## config.mk

```make
export PLATFORM = asap7
export DESIGN_NAME = pcie_tx_arb
export DESIGN_NICKNAME = d
export VERILOG_FILES = /design/src/rtl/pcie_tx_pkg.sv /design/src/rtl/pcie_credit_chk.sv /design/src/rtl/pcie_tx_arb.sv
export SDC_FILE = /design/constraint.sdc
export NUM_CORES = 1
export LEC_CHECK = 0
export BUFFER_PORTS_ARGS = -buffer_cell BUFx4_ASAP7_75t_R
export CORE_MARGIN = 1.5
export CORE_UTILIZATION = 25
export CORNER = TC
export CTS_CLUSTER_SIZE = 30
export DETAILED_ROUTE_END_ITERATION = 8
export HOLD_SLACK_MARGIN = 15.0
export SKIP_LAST_GASP = 1
export SLEW_MARGIN = 25
export SYNTH_ARGS = -nofsm -noshare
export SYNTH_HDL_FRONTEND = slang
export SYNTH_SLANG_ARGS = --single-unit
```

## constraint.sdc

```tcl
# times in ps, capacitances in fF
create_clock -name pcie_clk -period 330 [get_ports pcie_clk]
set_input_delay 33 -clock pcie_clk [delete_from_list [all_inputs] [get_ports pcie_clk]]
set_output_delay 33 -clock pcie_clk [all_outputs]
set_load 0.5 [all_outputs]
```

## src/rtl/pcie_tx_pkg.sv

```systemverilog
// Shared types and constants for the PCIe VC0 transmit arbiter.
// Covers the state encoding, requester indices and the credit field layout.
package pcie_tx_pkg;

    localparam int unsigned REQ_P        = 0;
    localparam int unsigned REQ_CPL      = 1;

    localparam int unsigned HDR_CW       = 9;
    localparam int unsigned DATA_CW      = 13;
    localparam int unsigned PD_W         = 9;
    localparam int unsigned HDR_INF_BIT  = 8;
    localparam int unsigned DATA_INF_BIT = 12;

    typedef enum logic [1:0] {
        ST_IDLE  = 2'd0,
        ST_CHECK = 2'd1,
        ST_REQ   = 2'd2,
        ST_XFER  = 2'd3
    } state_e;

    // Credits advertised by the core for one traffic class.
    typedef struct packed {
        logic [HDR_CW-1:0]  hdr;
        logic [DATA_CW-1:0] data;
        logic               recheck;
    } credit_t;

    // Credits a pending TLP needs.
    typedef struct packed {
        logic            need_h;
        logic [PD_W-1:0] need_d;
    } need_t;

endpackage

```

## src/rtl/pcie_credit_chk.sv

```systemverilog
// Combinational credit test: a TLP may go when both the header and data credits
// are infinite or sufficient, and the core is not in the middle of updating them.
module pcie_credit_chk
    import pcie_tx_pkg::*;
(
    input  logic [HDR_CW-1:0]  hdr_avail_i,
    input  logic [DATA_CW-1:0] data_avail_i,
    input  logic               need_h_i,
    input  logic [PD_W-1:0]    need_d_i,
    input  logic               recheck_i,
    output logic               pass_o
);

    logic hdr_ok_c;
    logic data_ok_c;

    assign hdr_ok_c  = hdr_avail_i[HDR_INF_BIT] ||
                       (hdr_avail_i[HDR_INF_BIT-1:0] >= HDR_INF_BIT'(need_h_i));
    assign data_ok_c = data_avail_i[DATA_INF_BIT] ||
                       (data_avail_i[DATA_INF_BIT-1:0] >= DATA_INF_BIT'(need_d_i));

    assign pass_o = !recheck_i && hdr_ok_c && data_ok_c;

endmodule

```

## src/rtl/pcie_tx_arb.sv

```systemverilog
// Round-robin arbiter sharing the PCIe VC0 transmit port between a posted-write
// source (req 0) and a completion source (req 1), gated on transmit credits.
module pcie_tx_arb
    import pcie_tx_pkg::*;
#(
    parameter int unsigned DW    = 16,
    parameter int unsigned CNT_W = 16
) (
    input  logic                pcie_clk,
    input  logic                sys_rst_n,

    input  logic [1:0]          req_valid,
    input  logic [1:0]          req_ph,
    input  logic [PD_W-1:0]     req_pd0,
    input  logic [PD_W-1:0]     req_pd1,
    output logic [1:0]          req_gnt,
    input  logic [1:0]          req_st,
    input  logic [1:0]          req_end,
    input  logic [DW-1:0]       req_data0,
    input  logic [DW-1:0]       req_data1,

    output logic                tx_req,
    input  logic                tx_rdy,
    output logic                tx_st,
    output logic                tx_end,
    output logic [DW-1:0]       tx_data,

    input  logic [HDR_CW-1:0]   tx_ca_ph,
    input  logic [HDR_CW-1:0]   tx_ca_cplh,
    input  logic [DATA_CW-1:0]  tx_ca_pd,
    input  logic [DATA_CW-1:0]  tx_ca_cpld,
    input  logic                tx_ca_p_recheck,
    input  logic                tx_ca_cpl_recheck,

    output logic [CNT_W-1:0]    pkt_cnt0,
    output logic [CNT_W-1:0]    pkt_cnt1,
    output logic                busy
);

    state_e           state_q, state_d;
    logic             sel_q, sel_d;
    logic             last_q, last_d;
    logic             tx_req_q, tx_req_d;
    logic [1:0]       gnt_q, gnt_d;
    logic [CNT_W-1:0] cnt0_q, cnt0_d;
    logic [CNT_W-1:0] cnt1_q, cnt1_d;

    credit_t          cred_c;
    need_t            need_c;
    logic             pass_c;
    logic             xfer_end_c;
    logic [DW-1:0]    tx_data_c;

    // Select the credit class and requirement of the latched winner.
    always_comb begin
        cred_c.hdr     = tx_ca_ph;
        cred_c.data    = tx_ca_pd;
        cred_c.recheck = tx_ca_p_recheck;
        need_c.need_h  = req_ph[REQ_P];
        need_c.need_d  = req_pd0;
        if (sel_q) begin
            cred_c.hdr     = tx_ca_cplh;
            cred_c.data    = tx_ca_cpld;
            cred_c.recheck = tx_ca_cpl_recheck;
            need_c.need_h  = req_ph[REQ_CPL];
            need_c.need_d  = req_pd1;
        end
    end

    pcie_credit_chk u_credit_chk (
        .hdr_avail_i  (cred_c.hdr),
        .data_avail_i (cred_c.data),
        .need_h_i     (need_c.need_h),
        .need_d_i     (need_c.need_d),
        .recheck_i    (cred_c.recheck),
        .pass_o       (pass_c)
    );

    // Zero-latency data path; the grant register doubles as the mux select.
    always_comb begin
        tx_data_c = '0;
        if (gnt_q[REQ_P]) begin
            tx_data_c = req_data0;
        end else if (gnt_q[REQ_CPL]) begin
            tx_data_c = req_data1;
        end
    end

    assign xfer_end_c = |(gnt_q & req_end);

    // Next-state logic; a blocked winner stays in CHECK without re-arbitration.
    always_comb begin
        state_d  = state_q;
        sel_d    = sel_q;
        last_d   = last_q;
        tx_req_d = tx_req_q;
        gnt_d    = gnt_q;
        cnt0_d   = cnt0_q;
        cnt1_d   = cnt1_q;

        case (state_q)
            ST_IDLE: begin
                if (|req_valid) begin
                    if (&req_valid) begin
                        sel_d = ~last_q;
                    end else begin
                        sel_d = req_valid[REQ_CPL];
                    end
                    state_d = ST_CHECK;
                end
            end
            ST_CHECK: begin
                if (pass_c) begin
                    tx_req_d = 1'b1;
                    state_d  = ST_REQ;
                end
            end
            ST_REQ: begin
                if (tx_rdy) begin
                    tx_req_d     = 1'b0;
                    gnt_d        = '0;
                    gnt_d[sel_q] = 1'b1;
                    state_d      = ST_XFER;
                end
            end
            ST_XFER: begin
                if (xfer_end_c) begin
                    if (sel_q) begin
                        cnt1_d = cnt1_q + CNT_W'(1);
                    end else begin
                        cnt0_d = cnt0_q + CNT_W'(1);
                    end
                    last_d  = sel_q;
                    gnt_d   = '0;
                    state_d = ST_IDLE;
                end
            end
            default: begin
                state_d = ST_IDLE;
            end
        endcase
    end

    // last starts at the completion side so the posted source wins first.
    always_ff @(posedge pcie_clk or negedge sys_rst_n) begin
        if (!sys_rst_n) begin
            state_q  <= ST_IDLE;
            sel_q    <= 1'b0;
            last_q   <= 1'(REQ_CPL);
            tx_req_q <= 1'b0;
            gnt_q    <= '0;
            cnt0_q   <= '0;
            cnt1_q   <= '0;
        end else begin
            state_q  <= state_d;
            sel_q    <= sel_d;
            last_q   <= last_d;
            tx_req_q <= tx_req_d;
            gnt_q    <= gnt_d;
            cnt0_q   <= cnt0_d;
            cnt1_q   <= cnt1_d;
        end
    end

    assign req_gnt  = gnt_q;
    assign tx_req   = tx_req_q;
    assign tx_st    = |(gnt_q & req_st);
    assign tx_end   = xfer_end_c;
    assign tx_data  = tx_data_c;
    assign pkt_cnt0 = cnt0_q;
    assign pkt_cnt1 = cnt1_q;
    assign busy     = (state_q != ST_IDLE);

endmodule

```

==> results of run 1 <==
-- layout by cell type, fill, tap and decap left out, types with 3 or more instances in the layout --
master and instances:
BUFx4 165, INVx1 61, DFFASRHQNx1 39, TIEHIx1 39
XNOR2x2 24, AO22x1 22, OR4x1 19, BUFx3 16
AND2x2 13, OR2x2 9, OR3x1 8, NOR2x1 8
OAI21x1 8, AO21x1 8, OA21x2 7, AOI21x1 6
OR5x1 5, AO221x1 5, BUFx2 5, AND3x1 4
NAND2x1 3, OA211x2 3
-- area by class of cell --
cell class | instances | area share (%)
Tap cell | 88 | 4.29
Clock buffer | 7 | 1.49
Tie cell | 39 | 2.85
Timing Repair Buffer | 182 | 30.5
Sequential cell | 39 | 24.7
Multi-Input combinational cell | 161 | 31.5
Inverter | 63 | 4.68
-- registers in the layout (all words and copies together), names as in the netlist --
name and cells:
sel_q 1, state_q 2, req_gnt 2, pkt_cnt1 16, last_q 1, tx_req 1, pkt_cnt0 16
-- path summary, 6_finish.rpt --
| path | startpoint | end | slack, ps | cells after the start |
|---|---|---|---|---|
| setup / recovery | req_gnt[1] | pkt_cnt1[14] | 10 | 7 |
| hold / removal | tx_rdy | tx_req | 21 | 4 |
| setup reg to reg | req_gnt[1] | pkt_cnt1[14] | 10 | 7 |
| hold reg to reg | last_q | last_q | 58 | 1 |
| max in group asynchronous | sys_rst_n | state_q[0] | 218 | 5 |
| min in group asynchronous | sys_rst_n | last_q | 31 | 5 |
-- power groups by stage --
stage                     clock network, W  registers, W  logic, W
final                            0.0000947      0.000177  0.000369
after detailed placement                 0      0.000181  0.000366
after floorplan                          0      0.000186  0.000196
after global placement                   0      0.000180  0.000365
after CTS                        0.0000960      0.000177  0.000369
after global routing              0.000101      0.000179  0.000390
-- cell families after synthesis --
| logic type | Yosys count | share of synthesized area [%] |
|---|---|---|
| compound gates | 64 | 21.4 |
| simple gates | 69 | 17.5 |
| other cells | 1 | 0.119 |
| flops | 39 | 40.1 |
| xor+xnor | 28 | 12.3 |
| buf+inv | 68 | 8.58 |
-- metal layers --
layer  vias up  part of all wire, %  track usage (%)  routed length (um)
M6           0                    0                0                   0
M1        1311                    -                -                   -
M5           0                   13             3.84                 141
M2        1692                   35             11.5                 383
M4         107                   11             2.48                 119
M7           -                    0                0                   0
M3         239                   41             9.97                 450
-- per-stage QoR --
step / instances / utilization [%] / setup slack [ps] / hold WS (ps)
global route: 579 / 41.6 / -0.395 / 19.5
global placement: 563 / 40.5 / 5.79 / 55.2
floorplan: 307 / - / -7.94 / 6.33
finish: 579 / 41.6 / 10.3 / 21.1
detailed placement: 563 / 40.5 / 0.0483 / 55.6
CTS: 575 / 41.4 / 2.85 / 21.0
-- worst register-to-register path, delay by kind of cell (launching register included) --
family	cells	stage delay (ps)
xor gates and xnor gates	1	15
buffers and inverters	1	15
and+or+nand+nor	4	184
DFF	1	70
AOI/OAI and AO/OA	1	20
-- timing repair --
| action | CTS | global route |
|---|---|---|
| setup buffers | 0 | 4 |
| endpoints found under the setup margin | 0 | 4 |
| hold endpoints to repair | 39 | 0 |
| hold buffers | 5 | 0 |
==> flow_summary.yaml, run 1 <==
run_status:
  run_status: "completed"
sta:
  worst_pin_slew_ps: 171
  slew_violations: 0
  finalHoldViolCount: 0
  relSlewSlack_pct: 46.6
  fin_crit_sh_pct: 96.9
  fmax_ghz: 3.13
  setup_tns_ps: 0
  clock_skew_ps: 3.24
  finalSetupViolCount: 0
  fin_crit_ps: 320
yosys:
  synth_largest_type_area_fraction_pct: 40.1
  netlist_area_um2: 36.9
  synth_ff_type: "DFFASRHQNx1"
  ys_warn_count: 1
  syn_area_per_cell_um2: 0.137
  yosys.area.top_type: "DFFASRHQNx1"
  syn_inst: 269
  seq_area_frac_synth_pct: 40.1
  synth_area_leaders: "DFFASRHQNx1 (40%), XNOR2x2 (10%), AO22x1 (7.8%)"
  synth_common_cells: "INVx1 (61), DFFASRHQNx1 (39), XNOR2x2 (24)"
  synthDistinctLibCells: 28
  async_flop_share_pct: 100
  synth_most_common_cell: "INVx1"
  ys_ff_latch: 39
final_layout:
  area_delta_synth_final_pct: 62.4
  antenna_cells: 0
  seqCellArea_um2: 14.8
  multi_input_area_um2: 18.9
  fillers: 739
  drive_above_1_share_pct: 51.3
  nNetsFinal: 598
  design_area_um2: 59.9
power:
  swShare_pct: 33.0
  p_sw_w: 0.000211
  p_seq_share_pct: 27.6
  p_leak_nw: 52.6
  ir_drop_mv: 2.45
  p_int_w: 0.000429
  clock_power_share_pct: 14.8
  p_comb_share_pct: 57.6
  power_w: 0.000640
  p_per_area_mw_per_mm2: 10700
die:
  die_w_um: 15.1
  start_util_pct: 25.6
  fp-row-count: 44
  pin_count: 161
  die_area_um2: 229
  fp.dieH_um: 15.1
  core-area_um2: 144
cts:
  root_buffer: "BUFx4"
  clk_latency_ps: 55
  clock_path_buffers: 2
  numClockSinks: 39
  cts_tree: "built"
  cts_buffers: 5
  ctsHtreeMaxLevel: 2
  cts.clk_slew.worst_paths_ps: 22
  cts_resized: 0
job:
  cap_viol_max_count: 0
global_route:
  grt.overflow.total: 0
  grt_max_degree: 39
  grt_pass1_vias: 3278
  grt_usage_pct: 5.60
  grt_pass1_wl_um: 1650
routing:
  drt_pass1_iterations: 3
  drc: 0
  postRouteAntennaNets: 0
  post_drt_wl_per_cell_um: 1.89
  wirelength_um: 1100
  vias_per_cell: 5.78
  vias: 3349
  drt_iter0_markers: 38
setup_path:
  cp_slowest_cell: "DFFASRHQNx1"
  crit_arrival_ps: 360
  cp_num_buf_inv: 1
  critical_path.startpoint_type: "register"
  critical_path_class: "reg -> reg"
  slowest_delay_ps: 70
  crit_required_ps: 370
  crit_fanout: 5
  cp-end-kind: "register"
  crit_chain: "INVx3 > AOI22x1 > OR5x1 > OR2x2 > OR4x1 > OR5x1 > XNOR2x1"
  crit_family: "simple AND/OR/NAND/NOR gates"
  cpMostUsedCell: "OR5x1"
place:
  io_buffers: 160
  place_congestion: 0.573
  place_hpwl_um: 949
  place_area_um2: 58.2
min_path:
  hp-class: "in -> reg"
Note: power is estimated with default switching activity, not from simulation.
==> run 2: changes to the inputs <==
--- a/config.mk
+++ b/config.mk
@@ -6,12 +6,16 @@
 export NUM_CORES = 1
 export LEC_CHECK = 0
 export BUFFER_PORTS_ARGS = -buffer_cell BUFx4_ASAP7_75t_R
+export CELL_PAD_IN_SITES_DETAIL_PLACEMENT = 0
+export CELL_PAD_IN_SITES_GLOBAL_PLACEMENT = 2
 export CORE_MARGIN = 1.5
 export CORE_UTILIZATION = 25
 export CORNER = TC
 export CTS_CLUSTER_SIZE = 30
 export DETAILED_ROUTE_END_ITERATION = 8
+export GPL_ROUTABILITY_DRIVEN = 0
 export HOLD_SLACK_MARGIN = 15.0
+export PLACE_DENSITY_LB_ADDON = 0.1
 export SKIP_LAST_GASP = 1
 export SLEW_MARGIN = 25
 export SYNTH_ARGS = -nofsm -noshare
==> run 2 against run 1 <==
First-iteration DRC count rose by 74%. Sequential power barely moved. Fmax rose by 0.77%. Sequential share of layout area barely moved. Largest power group unchanged.
==> flow_summary.yaml, run 2 (synthesized netlist as in run 1, its figures left out) <==
sta:
  finalHoldViolCount: 0
  setup_tns_ps: 0
  rsz0062_at_grt: "false"
  slew_violations: 0
  worst_pin_slew_ps: 179
  relSlewSlack_pct: 44.1
  whs_ps: 23.3
  fmax_ghz: 3.15
  clock_skew_ps: 2.91
  fin_crit_sh_pct: 96.1
  finalSetupViolCount: 0
  fin_crit_ps: 317
final_layout:
  nNetsFinal: 598
  layout_common_cells: "BUFx4 (165), INVx1 (61), DFFASRHQNx1 (39), TIEHIx1 (39), XNOR2x2 (24)"
  fillers: 798
  layout_commonest_cell: "BUFx4"
  antenna_cells: 0
  area_delta_synth_final_pct: 62.6
  drive_above_1_share_pct: 51.4
die:
  fp-row-count: 44
  core-area_um2: 144
  pin_count: 161
  fp.dieH_um: 15.1
  start_util_pct: 25.6
  die_area_um2: 229
  die_w_um: 15.1
global_route:
  grt.overflow.total: 0
  grt_pass1_wl_um: 1660
  grt_max_degree: 39
  grt_usage_pct: 5.67
  grt_pass1_vias: 3307
cts:
  ctsHtreeMaxLevel: 2
  root_buffer: "BUFx4"
  cts.clk_slew.worst_paths_ps: 23
  cts_tree: "built"
  clock_path_buffers: 2
  cts_buffers: 5
  numClockSinks: 39
  clk_latency_ps: 56
setup_path:
  crit_arrival_ps: 355
  crit_required_ps: 368
  critical_path_class: "reg -> reg"
  critical_path.startpoint_type: "register"
  r2r-start: "req_gnt[1]"
  timing.rr.end: "pkt_cnt0[15]"
  cp-end-kind: "register"
  crit_fanout: 4
  r2r_slack_ps: 13
  ff2ff_path_depth: 7
min_path:
  min_to: "tx_req"
  hp-class: "in -> reg"
  min_from: "tx_rdy"
  hold-path-cell-count: 4
routing:
  wirelength_um: 1080
  drt_iter0_markers: 66
  drt_pass1_iterations: 2
  drc: 0
  postRouteAntennaNets: 0
  vias_per_cell: 5.69
  vias: 3299
  post_drt_wl_per_cell_um: 1.87
place:
  place_hpwl_um: 932
  io_buffers: 160
run_status:
  run_status: "completed"
job:
  cap_viol_max_count: 0
power:
  p_per_area_mw_per_mm2: 10800
  ir_drop_mv: 2.80
  power_w: 0.000648
  p_leak_nw: 52.5
[run 2: changes by cell type in the layout (fill, tap and decap cells not counted)]
cell | before | now
BUFx3 | 16 | 15
BUFx8 | 1 | 2
BUFx4f | 0 | 1
BUFx2 | 5 | 6
BUFx10 | 1 | 0
[run 2: final cells by class]
| type | count | area, um^2 | area share (%) |
|---|---|---|---|
| Sequential cell | 39 | 14.8 | 24.7 |
| Multi-Input combinational cell | 161 | 18.9 | 31.5 |
| Timing Repair Buffer | 182 | 18.3 | 30.5 |
| Inverter | 63 | 2.80 | 4.67 |
| Clock buffer | 8 | 0.933 | 1.56 |
| Tie cell | 39 | 1.71 | 2.85 |
| Tap cell | 88 | 2.57 | 4.28 |
[run 2: power by group]
part	leakage [nW]	total [W]	switching, W	internal (W)
Combinational	44.7	0.000375	0.000144	0.000231
Sequential	6.64	0.000177	0.0000246	0.000153
Clock	1.14	0.0000954	0.0000449	0.0000505
Total	52.5	0.000648	0.000213	0.000434
[run 2: repair_timing]
item                                    CTS  global route
hold buffers                              5             0
setup buffers                             0             2
endpoints found under the hold margin    39             0
endpoints found under the setup margin    0             4
resized for setup                         0             1
[run 2: worst max path at each step]
| stage | cells past startpoint | startpoint | slack, ps | to |
|---|---|---|---|---|
| after global placement | 7 | req_gnt[1] | 9 | pkt_cnt0[15] |
| final | 7 | req_gnt[1] | 13 | pkt_cnt0[15] |
| after detailed placement | 7 | req_gnt[1] | 5 | pkt_cnt0[15] |
| after CTS | 7 | req_gnt[1] | 6 | pkt_cnt0[15] |
| after global routing | 7 | req_gnt[1] | 1 | pkt_cnt0[15] |
| after floorplan | 7 | req_gnt[0] | -8 | pkt_cnt0[15] |
[run 2: worst max-delay path, stage by stage (launching register included)]
cell,delay (ps)
DFFASRHQNx1,70
INVx3,16
AOI22x1,20
OR4x1,46
OR4x1,49
OR5x1,53
NOR2x1,19
XNOR2x1,24
[run 2: routing by layer]
metal	wire (um)	vias up	global-route usage (%)	share of wire, %
M7	0	-	0	0
M6	0	0	0	0
M5	154	0	4.45	14
M4	92	106	2.54	8.5
M3	438	199	9.82	40
M2	396	1682	11.4	37
M1	-	1312	-	-
[run 2: metrics by stage]
| stage | utilization, % | std cells | setup slack [ps] | cell area [um^2] |
|---|---|---|---|---|
| 2_1_floorplan | - | 307 | -7.94 | 38.5 |
| 3_3_place_gp | 40.7 | 565 | 8.60 | 58.4 |
| 3_5_place_dp | 40.7 | 565 | 4.63 | 58.4 |
| 4_1_cts | 41.6 | 578 | 6.10 | 59.7 |
| 5_1_grt | 41.7 | 580 | 0.958 | 59.9 |
| 6_report | 41.7 | 580 | 12.7 | 59.9 |
==> run 3: changes to the inputs <==
--- a/config.mk
+++ b/config.mk
@@ -15,7 +15,7 @@
 export DETAILED_ROUTE_END_ITERATION = 8
 export GPL_ROUTABILITY_DRIVEN = 0
 export HOLD_SLACK_MARGIN = 15.0
-export PLACE_DENSITY_LB_ADDON = 0.1
+export PLACE_DENSITY = 0.83
 export SKIP_LAST_GASP = 1
 export SLEW_MARGIN = 25
 export SYNTH_ARGS = -nofsm -noshare
==> run 3 against run 2 <==
Wire length down 1.6%. Clock power up 0.7%. Design area about the same. Die area unchanged. Register-to-register slack better by 2 ps. Combinational power about the same. Global-route usage down 0.21 points. Sequential share of layout area about the same. Clock skew down 0.087 ps. Total power about the same. Worst hold slack worse by 2.3 ps. Sequential power about the same. Largest cell class unchanged.
==> flow_summary.yaml, run 3 (synthesized netlist as in run 1, its figures left out) <==
run_status:
  run_status: "completed"
routing:
  wl_m2_um: 407
  vias_per_cell: 5.63
  drt_pass1_iterations: 3
  dr_wl_m4_um: 113
  postRouteAntennaNets: 0
  vias: 3258
  wirelength_um: 1070
  drt_iter0_markers: 52
  dr_wl_m3_um: 430
  drc: 0
  post_drt_wl_per_cell_um: 1.84
sta:
  slew_violations: 0
  setup_tns_ps: 0
  finalHoldViolCount: 0
  finalSetupViolCount: 0
  fin_crit_sh_pct: 95.5
  worst_pin_slew_ps: 170
  clock_skew_ps: 2.82
  relSlewSlack_pct: 47.0
  rsz0062_at_grt: "false"
  fmax_ghz: 3.17
  fin_crit_ps: 315
final_layout:
  layout_commonest_cell: "BUFx4"
  drive_above_1_share_pct: 51.3
  nNetsFinal: 597
  area_delta_synth_final_pct: 62.5
  fillers: 737
  design_area_um2: 59.9
  antenna_cells: 0
  layout_common_cells: "BUFx4 (165), INVx1 (61), DFFASRHQNx1 (39), TIEHIx1 (39), XNOR2x2 (24)"
cts:
  root_buffer: "BUFx4"
  cts_resized: 0
  cts_buffers: 5
  cts.clk_slew.worst_paths_ps: 24
  cts_tree: "built"
  clock_path_buffers: 2
  clk_latency_ps: 55
  ctsHtreeMaxLevel: 2
  numClockSinks: 39
place:
  place_hpwl_um: 921
  io_buffers: 160
  place_area_um2: 58.4
die:
  die_area_um2: 229
  pin_count: 161
  core-area_um2: 144
  die_w_um: 15.1
  fp.dieH_um: 15.1
  fp-row-count: 44
  start_util_pct: 25.6
global_route:
  grt_pass1_vias: 3269
  grt_max_degree: 39
  grt_usage_pct: 5.47
  grt_pass1_wl_um: 1620
  grt.overflow.total: 0
setup_path:
  crit_fanout: 5
  cp-end-kind: "register"
  crit_required_ps: 369
  crit_arrival_ps: 354
  critical_path_class: "reg -> reg"
  critical_path.startpoint_type: "register"
power:
  p_leak_nw: 52.3
  ir_drop_mv: 2.20
  p_per_area_mw_per_mm2: 10800
min_path:
  hp-class: "in -> reg"
job:
  cap_viol_max_count: 0
run 3: path summary, 6_finish.rpt:
path                            start           end  slack (ps)  depth (start not counted)
max                        req_gnt[1]  pkt_cnt1[14]          15                          7
min                            tx_rdy        tx_req          21                          4
max reg2reg                req_gnt[1]  pkt_cnt1[14]          15                          7
min reg2reg                    last_q        last_q          57                          1
max in group asynchronous   sys_rst_n   pkt_cnt0[0]         216                          5
min in group asynchronous   sys_rst_n        last_q          34                          5
run 3: layout make-up:
| cell class | count | area [um^2] | share of cell area, % |
|---|---|---|---|
| multi-input cells | 161 | 18.9 | 31.5 |
| repair buffers | 181 | 18.2 | 30.4 |
| flip-flops and latches | 39 | 14.8 | 24.7 |
| inverters | 63 | 2.80 | 4.67 |
| well taps | 88 | 2.57 | 4.29 |
| tie cells | 39 | 1.71 | 2.85 |
| clock buffers | 7 | 0.860 | 1.44 |
| clock inverters | 1 | 0.0875 | 0.146 |
run 3: timing repair:
item	4_1_cts	5_1_grt
hold buffers	5	0
endpoints found under the hold margin	39	0
setup endpoints to repair	0	2
setup buffers	0	2
run 3: report_power, final:
group / switching [W] / internal [W] / total (W) / leakage [nW]
Combinational: 0.000143 / 0.000232 / 0.000375 / 44.5
Clock: 0.0000470 / 0.0000491 / 0.0000961 / 1.18
Sequential: 0.0000241 / 0.000153 / 0.000177 / 6.64
run 3: per-stage QoR:
stage	std cells	worst slack (ps)	hold WS, ps	utilization [%]	power (W)
CTS	577	8.89	20.5	41.5	0.000651
floorplan	307	-7.94	6.33	-	0.000382
finish	579	14.7	21.0	41.7	0.000647
global route	579	2.70	20.6	41.7	0.000678
global placement	564	10.2	56.4	40.6	0.000553
detailed placement	564	6.33	55.8	40.6	0.000554
run 3: worst max-delay path: stages (launching register included):
cell and delay, ps:
DFFASRHQNx1 71, INVx3 13, AOI22x1 21, OR5x1 52
OR2x2 28, OR4x1 41, OR5x1 57, XNOR2x1 15
run 3: routing by layer:
metal | GRT usage, % | vias up | share of wire (%)
M1 | - | 1309 | -
M2 | 11.9 | 1672 | 38
M3 | 9.46 | 203 | 40
M4 | 2.24 | 74 | 11
M5 | 3.49 | 0 | 11
M6 | 0 | 0 | 0
M7 | 0 | - | 0
